File: config.mk
export PLATFORM = asap7
export DESIGN_NAME = score_accumulator
export DESIGN_NICKNAME = d
export VERILOG_FILES = /design/src/rtl/score_accumulator.sv
export SDC_FILE = /design/constraint.sdc
export NUM_CORES = 1
export LEC_CHECK = 0
export BUFFER_PORTS_ARGS = -buffer_cell BUFx3_ASAP7_75t_R
export CORE_MARGIN = 1.5
export CORE_UTILIZATION = 64
export CORNER = TC
export DETAILED_ROUTE_END_ITERATION = 6
export PLACE_DENSITY = 0.9
export SLEW_MARGIN = 20
export SYNTH_ARGS = -nofsm -noshare
export SYNTH_HDL_FRONTEND = slang
export SYNTH_SLANG_ARGS = --single-unit
File: constraint.sdc
# times in ps, capacitances in fF
create_clock -name i_clk -period 630 [get_ports i_clk]
set_input_delay 126 -clock i_clk [delete_from_list [all_inputs] [get_ports i_clk]]
set_output_delay 126 -clock i_clk [all_outputs]
set_load 5 [all_outputs]
File: src/rtl/score_accumulator.sv
// score_accumulator: edge-detected, lockout-gated 4-digit BCD score with saturation and best tracking
module score_accumulator #(
  parameter int MIN_GAP = 16
) (
  input  logic        i_clk,
  input  logic        i_reset,
  input  logic        i_score,
  input  logic        i_enable,
  input  logic        i_clear,
  output logic [15:0] o_score_bcd,
  output logic [15:0] o_best_bcd,
  output logic        o_new_best,
  output logic        o_saturated
);
  typedef enum logic {IDLE, LOCKOUT} state_t;
  state_t      r_state, w_state_nx;
  logic        r_s_q;
  logic [9:0]  r_gap, w_gap_nx;
  logic [15:0] w_inc, w_score_nx;
  logic [4:0]  w_c;
  logic        w_event, w_accept;
  assign w_event = i_score & ~r_s_q;
  assign w_c[0]  = 1'b1;
  for (genvar d = 0; d < 4; d++) begin : g_digit
    assign w_inc[4*d+:4] = w_c[d] ? (o_score_bcd[4*d+:4] == 4'd9 ? 4'd0 : o_score_bcd[4*d+:4] + 4'd1)
                                  : o_score_bcd[4*d+:4];
    assign w_c[d+1] = w_c[d] & (o_score_bcd[4*d+:4] == 4'd9);
  end
  assign w_score_nx = (o_score_bcd == 16'h9999) ? o_score_bcd : w_inc;
  always_comb begin
    w_state_nx = r_state;
    w_gap_nx   = r_gap;
    w_accept   = 1'b0;
    if (i_clear) begin
      w_state_nx = IDLE;
      w_gap_nx   = '0;
    end else if (r_state == IDLE) begin
      w_accept = w_event & i_enable;
      if (w_accept && MIN_GAP > 1) begin
        w_state_nx = LOCKOUT;
        w_gap_nx   = 10'(MIN_GAP - 1);
      end
    end else begin
      w_state_nx = (r_gap <= 10'd1) ? IDLE : LOCKOUT;
      w_gap_nx   = (r_gap <= 10'd1) ? 10'd0 : r_gap - 10'd1;
    end
  end
  always_ff @(posedge i_clk or posedge i_reset) begin
    if (i_reset) begin
      r_state     <= IDLE;
      r_gap       <= '0;
      r_s_q       <= 1'b0;
      o_score_bcd <= '0;
      o_saturated <= 1'b0;
      o_best_bcd  <= '0;
      o_new_best  <= 1'b0;
    end else begin
      r_state <= w_state_nx;
      r_gap   <= w_gap_nx;
      r_s_q   <= i_score;
      if (i_clear) begin
        o_score_bcd <= '0;
        o_saturated <= 1'b0;
      end else if (w_accept) begin
        o_score_bcd <= w_score_nx;
        o_saturated <= (w_score_nx == 16'h9999);
      end
      // BCD words order the same as binary, so a plain compare tracks the maximum one cycle behind
      o_new_best <= (o_score_bcd > o_best_bcd);
      if (o_score_bcd > o_best_bcd) o_best_bcd <= o_score_bcd;
    end
  end
endmodule

# After elaboration in Yosys (flattened, before gate mapping)
# Index checks and enable logic that the tools add are counted.
[word_totals] ff_bits=46 wordCells=49
[classes] add_sub_neg=5 order_cmp=2 n_eq_ne=6 n_mux=22 n_bitwise=5 n_reduce_logical=2
[op_table] op="$mux 16" count=3
[op_table] op="$mux 10" count=4
[op_table] op="$eq 16x16->1 const B" count=2
[op_table] op="$mux 4" count=7
[op_table] op="$add 4x1->4 const B" count=4
[op_table] op="$eq 4x4->1 const B" count=4
[op_table] op="$gt 16x16->1" count=1
[op_table] op="$le 10x1->1 const B" count=1
[op_table] op="$sub 10x1->10 const B" count=1
[op_table] op="$mux 1" count=8
[op_table] op="$and 1x1->1" count=4
[op_table] op="$reduce_bool 3->1" count=1
[op_table] op="$reduce_bool 2->1" count=1
[op_table] op="$not 1->1" count=1

# Logic depth before layout (Yosys ltp)
# Gate-level depths: netlist (run 1).
[logic_depth] ltp_word=8 depth_mapped=9

# Worst setup path before layout (run 1)
# OpenSTA, ideal clock, no wires.
[synth_path] path_kind="in2reg" start="in i_score" end="reg o_saturated" setup_ps=19.0 arrival_ps=327.3 required_time_ps=611.0 slack_ps=283.7 cell_stages=7 path_buffers=2 cell_sequence="AND3x1 -> BUFx2 -> AND3x1 -> BUFx2 -> AND4x1 -> AND5x1 -> AO31x2"
[synth_between] elab_chain_len=5
[synth_rtl] item="from (decl)" line="7" rtl="input logic i_score,"
[synth_rtl] item="$and 1x1->1" line="22" rtl="assign w_event = i_score & ~r_s_q;"
[synth_rtl] item="$and 1x1->1" line="38" rtl="w_accept = w_event & i_enable;"
[synth_rtl] item="$mux 1" line="37" rtl="end else if (r_state == IDLE) begin"
[synth_rtl] item="$mux 1" line="34" rtl="if (i_clear) begin"
[synth_rtl] item="$reduce_bool 2->1 (no line)"
[synth_rtl] item="to (signal assigned)" line="66" rtl="o_saturated <= (w_score_nx == 16'h9999);"
[synth_rtl] item="to (decl)" line="13" rtl="output logic o_saturated"
# Every way passes these cells.
# A chain may end at the register's enable or synchronous reset.

# Worst setup path in the final report (run 1)
[layout_path] start="reg o_score_bcd[3]" end="reg o_best_bcd[7]"
[layout_between] elab_chain_len=1
[layout_rtl] item="from (decl)" line="10" rtl="output logic [15:0] o_score_bcd,"
[layout_rtl] item="from (signal assigned)" line="65" rtl="o_score_bcd <= w_score_nx;"
[layout_rtl] item="$gt 16x16->1" line="70" rtl="if (o_score_bcd > o_best_bcd) o_best_bcd <= o_score_bcd;"
[layout_rtl] item="to (signal assigned)" line="70"
[layout_rtl] item="to (decl)" line="11" rtl="output logic [15:0] o_best_bcd,"
# Every way passes these cells.

==> results of run 1 <==
==> registers in the layout, indices dropped and copies added, names as in the netlist <==
signal	count
o_best_bcd	16
o_new_best	1
o_saturated	1
o_score_bcd	16
r_gap	10
r_s_q	1
r_state	1
==> kinds of logic after synthesis <==
group                    Yosys count  synth area share, %
AO/OA/AOI/OAI                    122                 31.5
AND/OR/NAND/NOR                   80                 15.9
buffers and inverters             74                 10.7
flip-flops                        46                 35.1
XOR/XNOR                          19                 6.20
adder cells (fa/ha/maj)            2                0.529
other                              1               0.0881
==> metrics by stage <==
stage          setup slack, ps  cells  power (mW)  hold WS, ps  area [µm²]
2_1_floorplan              284    389       0.242         62.7        51.6
3_3_place_gp               222    465       0.269         66.2        54.0
4_1_cts                    209    473       0.320         60.5        54.8
6_report                   205    473       0.320         61.6        54.8
3_5_place_dp               216    465       0.273         67.2        54.0
5_1_grt                    195    473       0.330         57.3        54.8
==> worst max-delay path: cells and delay by family, from the launching register on <==
family | cells | cell delay [ps]
AO/OA/AOI/OAI | 5 | 273
XOR/XNOR | 1 | 33
flip-flops | 1 | 97
==> path summary, 6_finish.rpt <==
kind / endpoint / slack, ps
setup / recovery: o_best_bcd[7]$_DFFE_PP0N_ / 205
hold / removal: r_s_q$_DFF_PP0_ / 62
setup reg to reg: o_best_bcd[7]$_DFFE_PP0N_ / 205
hold reg to reg: o_best_bcd[15]$_DFFE_PP0N_ / 65
max in group asynchronous: o_score_bcd[1]$_DFFE_PP0P_ / 479
min in group asynchronous: o_best_bcd[15]$_DFFE_PP0N_ / 105
==> cell usage after synthesis, drive strengths merged <==
cell / instances
OA222: 2
NAND2: 13
AND2: 17
OAI22: 1
OR2: 2
AO221: 4
NOR2: 6
MAJ: 2
OR3: 2
OR4: 4
AO211: 16
XNOR2: 18
OA31: 1
INV: 48
BUF: 26
TIEHI: 1
AO31: 3
AOI22: 2
AOI221: 1
AO22: 7
OAI21: 6
OR5: 3
AO21: 35
OA21: 30
AO32: 6
DFFASRHQN: 46
OA211: 6
AOI21: 2
AND3: 12
XOR2: 1
AND5: 6
AND4: 15
==> layer usage <==
layer	GRT usage, %	up-vias	share of wire [%]
M7	0	-	0
M1	-	1301	-
M6	0	0	0
M5	2.12	0	3.0
M3	18.2	261	51
M2	19.8	1937	36
M4	2.05	34	9.9
==> power by group <==
part	total (mW)	leakage, nW	internal, mW	switching [mW]
clock	0.0488	0.989	0.0208	0.0280
sequential	0.108	7.03	0.0859	0.0226
combinational	0.162	33.7	0.0830	0.0792
==> area by class of cell <==
type,instances,area [µm²],area share (%)
multi-input cells,223,26.9,49.0
repair buffers,38,3.32,6.06
clock inverters,1,0.0875,0.160
flip-flops and latches,46,17.4,31.8
clock buffers,7,0.744,1.36
well taps,64,1.87,3.40
inverters,48,2.49,4.55
tie cells,46,2.01,3.67
==> out/results.tsv, run 1 <==
metric	value	unit
synth_top_cell_area_share	35.1	%
cts_buffers	5	
start_util	65.7	%
r2r_cells	6	
finClkSkew	6.15	ps
status	completed	
place_congestion	0.615	
dr.first_iter.drc_count	63	
die_w	11.8	µm
grtUsageTotal	8.68	%
htree_levels	2	
tightest_slew	203	ps
nets	413	
dr_wl_m4	96	µm
wirelength_m2	351	µm
cts_sinks	46	
post_cts_resize_count	0	
wl_per_cell	2.06	µm
min_period	425	ps
die_y	11.8	µm
finalHoldViolCount	0	
cts-root-buf	BUFx2	
ctsHoldBuffers	0	
via_count	3533	
drc	0	
cts_setup_buffers	0	
synthToLayoutAreaGrowth	10.4	%
fmax	2.35	GHz
hpwlAfterDp	763	µm
irDropWorstVdd	1.84	mV
rsz0062_at_grt	no	
ant_nets	0	
ys_warn_count	1	
die_area	139	µm²
core-area	75.6	µm²
r2r_start	o_score_bcd[3]$_DFFE_PP0P_	
synth_cells	344	
slowest_delay	97	ps
path_cells	XNOR2x1 > OA211x2 > AO22x1 > AO221x1 > AOI21x1 > OA21x2	
grt-ovfl-total	0	
cp.required	670	ps
io_buffers	38	
via_per_inst	7.47	
syn_area_per_cell	0.144	µm²
fin_crit_sh	67.4	%
hp-start	i_score	
grt_pass1_wl	1590	µm
syn_area	49.6	µm²
drt-total-wl	974	µm
ioPinCount	39	
holdPathStages	1	
crit_start	o_score_bcd[3]$_DFFE_PP0P_	
rows	32	
diodes	0	
synth_area_leaders	DFFASRHQNx1, AO211x2, OA21x2	
clk_path_buf_depth	2	
insertion_delay	57	ps
arrival	465	ps
grt_pass1_vias	3223	
drv_cap	0	
p_per_area	5830	nW/µm²
cpMaxStageDelayCell	DFFASRHQNx1	
grt_max_degree	47	
critPathMaxFanout	16	
cts_tree	done	
drive_above_1_share	39.6	%
critPathCaptureType	flip-flop	
wl_m3	497	µm
ys_ff_latch	46	
yosys.area.top_type	DFFASRHQNx1	
critical_path_class	reg -> reg	
yosys.cell_types.count	43	
tns	0	ps
fin_util	72.5	%
setup_viol	0	
slew_headroom	36.5	%
drv_slew	0	
clkSlewWorstSetupHoldPaths	41	ps
firstDrtPassIters	4	
ys_seq_area_share	35.1	%
hp-class	in -> reg	
mostFrequentLayoutCells	DFFASRHQNx1, TIEHIx1, BUFx3, AO21x1, INVx1	
startpoint_type	flip-flop	
fillers	382	
p_leak	41.7	nW
Note: power is estimated with default switching activity, not from simulation.
==> run 2, diff against run 1 <==
--- a/config.mk
+++ b/config.mk
@@ -7,10 +7,10 @@
 export LEC_CHECK = 0
 export BUFFER_PORTS_ARGS = -buffer_cell BUFx3_ASAP7_75t_R
 export CORE_MARGIN = 1.5
-export CORE_UTILIZATION = 64
+export CORE_UTILIZATION = 54
 export CORNER = TC
 export DETAILED_ROUTE_END_ITERATION = 6
-export PLACE_DENSITY = 0.9
+export PLACE_DENSITY = 0.82
 export SLEW_MARGIN = 20
 export SYNTH_ARGS = -nofsm -noshare
 export SYNTH_HDL_FRONTEND = slang
==> constraint.sdc (replaced) <==
# times in ps, capacitances in fF
create_clock -name i_clk -period 345 [get_ports i_clk]
set_input_delay 69 -clock i_clk [delete_from_list [all_inputs] [get_ports i_clk]]
set_output_delay 69 -clock i_clk [all_outputs]
set_load 5 [all_outputs]
==> out/results.tsv, run 2 (same netlist as run 1, synthesis figures left out) <==
metric	value	unit
cp.required	386	ps
status	completed	
diodes	0	
die_y	12.6	µm
io_buffers	38	
holdPathStages	2	
clk_path_buf_depth	2	
start_util	55.0	%
nets	449	
core-area	90.3	µm²
setup_viol	0	
grtUsageTotal	7.58	%
post_cts_resize_count	0	
drv_cap	0	
wl_per_cell	1.94	µm
via_per_inst	7.17	
startpoint_type	flip-flop	
cts_buffers	5	
critical_path_class	reg -> reg	
tns	0	ps
final_common_cell	BUFx3	
p_per_area	9810	nW/µm²
top_regs	o_best_bcd: 16 flops, o_score_bcd: 16 flops, r_gap: 10 flops	
min_period	334	ps
r2r_cells	6	
place_congestion	0.548	
via_count	3691	
grt_max_degree	47	
rsz0062_at_grt	no	
insertion_delay	58	ps
firstDrtPassIters	4	
hpwlAfterDp	759	µm
mostFrequentLayoutCells	BUFx3, DFFASRHQNx1, TIEHIx1, AO21x1, INVx1	
critPathCaptureType	flip-flop	
grt_pass1_wl	1630	µm
fillers	449	
cts_sinks	46	
clkSlewWorstSetupHoldPaths	45	ps
critPathMaxFanout	8	
ant_nets	0	
die_area	158	µm²
rows	35	
drt-total-wl	1000	µm
drive_above_1_share	44.5	%
synthToLayoutAreaGrowth	16.9	%
cpMaxStageDelayCell	DFFASRHQNx1	
seq_area	17.4	µm²
fmax	2.99	GHz
hp-class	in -> reg	
htree_levels	2	
slew_headroom	36.2	%
cts_tree	done	
dr.first_iter.drc_count	54	
multi_input_area	26.9	µm²
fin_crit_sh	96.9	%
path_cells	INVx3 > AND5x2 > AND5x2 > AND4x1 > AO31x2 > AO31x2	
grt_pass1_vias	3373	
finClkSkew	7.32	ps
finalHoldViolCount	0	
drv_slew	0	
grt-ovfl-total	0	
slowest_delay	85	ps
design_power_total	0.569	mW
die_w	12.6	µm
irDropWorstVdd	3.44	mV
r2r_slack	11	ps
p_leak	48.9	nW
arrival	375	ps
cts-root-buf	BUFx2	
ioPinCount	39	
drc	0	
tightest_slew	204	ps
run 2: changes by cell type in the layout (fill, tap and decap cells not counted), sizes merged:
| cell | delta |
|---|---|
| INV | +2 |
| BUF | +34 |
run 2: final timing paths:
check / from / endpoint
max: o_score_bcd[3]$_DFFE_PP0P_ / o_saturated$_DFFE_PP0P_
min: i_clear / o_score_bcd[9]$_DFFE_PP0P_
max reg2reg: o_score_bcd[3]$_DFFE_PP0P_ / o_saturated$_DFFE_PP0P_
min reg2reg: o_best_bcd[15]$_DFFE_PP0N_ / o_best_bcd[15]$_DFFE_PP0N_
max in group asynchronous: i_reset / o_score_bcd[3]$_DFFE_PP0P_
min in group asynchronous: i_reset / o_score_bcd[12]$_DFFE_PP0P_
run 2: metrics by stage:
| stage | hold slack (ps) | setup slack [ps] | cell area, µm² | instances | utilization [%] |
|---|---|---|---|---|---|
| floorplan | 58.6 | 13.1 | 51.6 | 389 | - |
| global placement | 65.5 | 17.7 | 56.6 | 499 | 62.7 |
| detailed placement | 66.3 | 13.9 | 56.6 | 499 | 62.7 |
| CTS | 1.70 | 2.24 | 57.2 | 507 | 63.4 |
| global route | 13.6 | 6.63 | 58.0 | 515 | 64.2 |
| finish | 17.3 | 10.9 | 58.0 | 515 | 64.2 |
run 2: routing by layer:
metal  vias up  global-route usage (%)  wire length [µm]
M4          23                    1.77                98
M7           -                       0                 0
M3         239                    15.4               499
M5           0                    1.52                17
M2        2056                    18.1               386
M1        1373                       -                 -
M6           0                       0                 0
run 2: what timing repair did:
| action | in CTS | in global routing |
|---|---|---|
| setup endpoints to repair | 0 | 1 |
| hold endpoints to repair | 0 | 1 |
| hold buffers | 0 | 1 |
| setup buffers | 0 | 7 |
run 2: area by class of cell:
| cell class | count | area share [%] |
|---|---|---|
| inverters | 48 | 4.30 |
| tie cells | 46 | 3.47 |
| well taps | 70 | 3.52 |
| clock buffers | 5 | 0.628 |
| flip-flops and latches | 46 | 30.1 |
| multi-input cells | 223 | 46.3 |
| clock inverters | 3 | 0.427 |
| repair buffers | 74 | 11.3 |
run 2: critical path, delay by kind of cell, from the launching register on:
family	cells	cell delay [ps]
AND/OR/NAND/NOR	3	147
buffers and inverters	1	21
flip-flops	1	85
AO/OA/AOI/OAI	2	63
run 2: power by group:
part           total [mW]  internal (mW)  switching, mW
Clock              0.0730         0.0190         0.0540
Combinational       0.302          0.157          0.145
Sequential          0.195          0.157         0.0377
Total               0.569          0.332          0.237
==> run 3, diff against run 2 <==
--- a/config.mk
+++ b/config.mk
@@ -10,7 +10,9 @@
 export CORE_UTILIZATION = 54
 export CORNER = TC
 export DETAILED_ROUTE_END_ITERATION = 6
+export HOLD_SLACK_MARGIN = 12.0
 export PLACE_DENSITY = 0.82
+export RECOVER_POWER = 25
 export SLEW_MARGIN = 20
 export SYNTH_ARGS = -nofsm -noshare
 export SYNTH_HDL_FRONTEND = slang
==> out/results.tsv, run 3 (same netlist as run 1, synthesis figures left out) <==
metric	value	unit
status	finished, violations left	
failed_checks	max-slew violations	
cpMaxStageDelayCell	DFFASRHQNx1	
grtUsageTotal	7.57	%
io_buffers	38	
dr_wl_m4	98	µm
cts-root-buf	BUFx2	
wl_per_cell	1.94	µm
clkSlewWorstSetupHoldPaths	45	ps
insertion_delay	58	ps
start_util	55.0	%
critical_path_class	reg -> reg	
via_count	3686	
critPathMaxFanout	8	
tightest_slew	391	ps
final_common_cell	BUFx3	
p_per_area	9820	nW/µm²
critPathCaptureType	flip-flop	
drc	0	
slowest_delay	85	ps
arrival	375	ps
irDropWorstVdd	3.44	mV
grt_max_degree	47	
rows	35	
p_leak	48.8	nW
cts_tree	done	
ant_nets	0	
nets	449	
die_area	158	µm²
drv_cap	0	
wirelength_m2	386	µm
mostFrequentLayoutCells	BUFx3, DFFASRHQNx1, TIEHIx1, AO21x1, INVx1	
dr.first_iter.drc_count	70	
core-area	90.3	µm²
grt_pass1_vias	3375	
fin_util	64.2	%
finalHoldViolCount	0	
synthToLayoutAreaGrowth	16.8	%
fmax	2.99	GHz
cts_sinks	46	
htree_levels	2	
setup_viol	0	
tns	0	ps
path_cells	INVx3 > AND5x2 > AND5x2 > AND4x1 > AO31x2 > AO31x2	
die_w	12.6	µm
grt_pass1_wl	1630	µm
startpoint_type	flip-flop	
drt-total-wl	1000	µm
slew_headroom	-22.3	%
ioPinCount	39	
cp.required	386	ps
hpwlAfterDp	759	µm
finClkSkew	7.30	ps
grt-ovfl-total	0	
hp-class	in -> reg	
place_congestion	0.548	
firstDrtPassIters	4	
post_cts_resize_count	0	
fin_crit_sh	96.8	%
cts_buffers	5	
top_regs	o_best_bcd: 16 flops, o_score_bcd: 16 flops, r_gap: 10 flops	
min_period	334	ps
clk_path_buf_depth	2	
diodes	0	
die_y	12.6	µm
wl_m3	499	µm
via_per_inst	7.16	
drv_slew	47	
rsz0062_at_grt	no	
drive_above_1_share	44.3	%
## run 3: cell count changes in the layout (fill, tap and decap cells not counted)
cell and change:
INVx1 +1, INVx2 -1, BUFx3 -2, BUFx2 +2
## run 3: area by class of cell
type / count / area, µm²
Clock inverter: 3 / 0.248
Inverter: 48 / 2.48
Fill cell: 451 / 32.3
Clock buffer: 5 / 0.365
Sequential cell: 46 / 17.4
Tie cell: 46 / 2.01
Multi-Input combinational cell: 223 / 26.9
Tap cell: 70 / 2.04
Timing Repair Buffer: 74 / 6.55
## run 3: metrics by stage
| step | std cells | hold WS [ps] | setup slack, ps | instance area, µm² | power, mW |
|---|---|---|---|---|---|
| 2_1_floorplan | 389 | 58.6 | 13.1 | 51.6 | 0.441 |
| 3_3_place_gp | 499 | 65.5 | 17.7 | 56.6 | 0.497 |
| 3_5_place_dp | 499 | 66.3 | 13.9 | 56.6 | 0.501 |
| 4_1_cts | 508 | 14.8 | 2.24 | 57.3 | 0.572 |
| 5_1_grt | 515 | 13.6 | 6.63 | 58.0 | 0.589 |
| 6_report | 515 | 17.3 | 10.9 | 58.0 | 0.569 |
## run 3: final timing paths
kind	end	slack, ps	cells past startpoint	start
hold reg to reg	o_best_bcd[15]$_DFFE_PP0N_	63	1	o_best_bcd[15]$_DFFE_PP0N_
min in group asynchronous	o_score_bcd[12]$_DFFE_PP0P_	107	2	i_reset
setup / recovery	o_saturated$_DFFE_PP0P_	11	6	o_score_bcd[3]$_DFFE_PP0P_
hold / removal	o_score_bcd[9]$_DFFE_PP0P_	17	2	i_clear
setup reg to reg	o_saturated$_DFFE_PP0P_	11	6	o_score_bcd[3]$_DFFE_PP0P_
max in group asynchronous	o_score_bcd[3]$_DFFE_PP0P_	175	2	i_reset
## run 3: power breakdown
part	switching, mW	internal (mW)	total [mW]	leakage [nW]
clock network	0.0539	0.0190	0.0729	0.622
registers	0.0377	0.157	0.195	7.03
logic	0.145	0.157	0.302	41.1
## run 3: worst max-delay path, delay by kind of cell (launching register included)
kind	cells	cell delay, ps
and+or+nand+nor	3	147
DFF	1	85
AOI/OAI and AO/OA	2	63
buffers and inverters	1	21
## run 3: layer usage
| metal | GRT usage (%) | vias up | share of wire [%] |
|---|---|---|---|
| M6 | 0 | 0 | 0 |
| M5 | 1.52 | 0 | 1.7 |
| M3 | 15.4 | 243 | 50 |
| M4 | 1.77 | 23 | 9.8 |
| M1 | - | 1373 | - |
| M2 | 18.1 | 2047 | 39 |
| M7 | 0 | - | 0 |
## run 3: timing repair
action	in CTS	in global routing
endpoints found under the setup margin	0	1
hold buffers	1	0
setup buffers	0	7
endpoints found under the hold margin	1	0
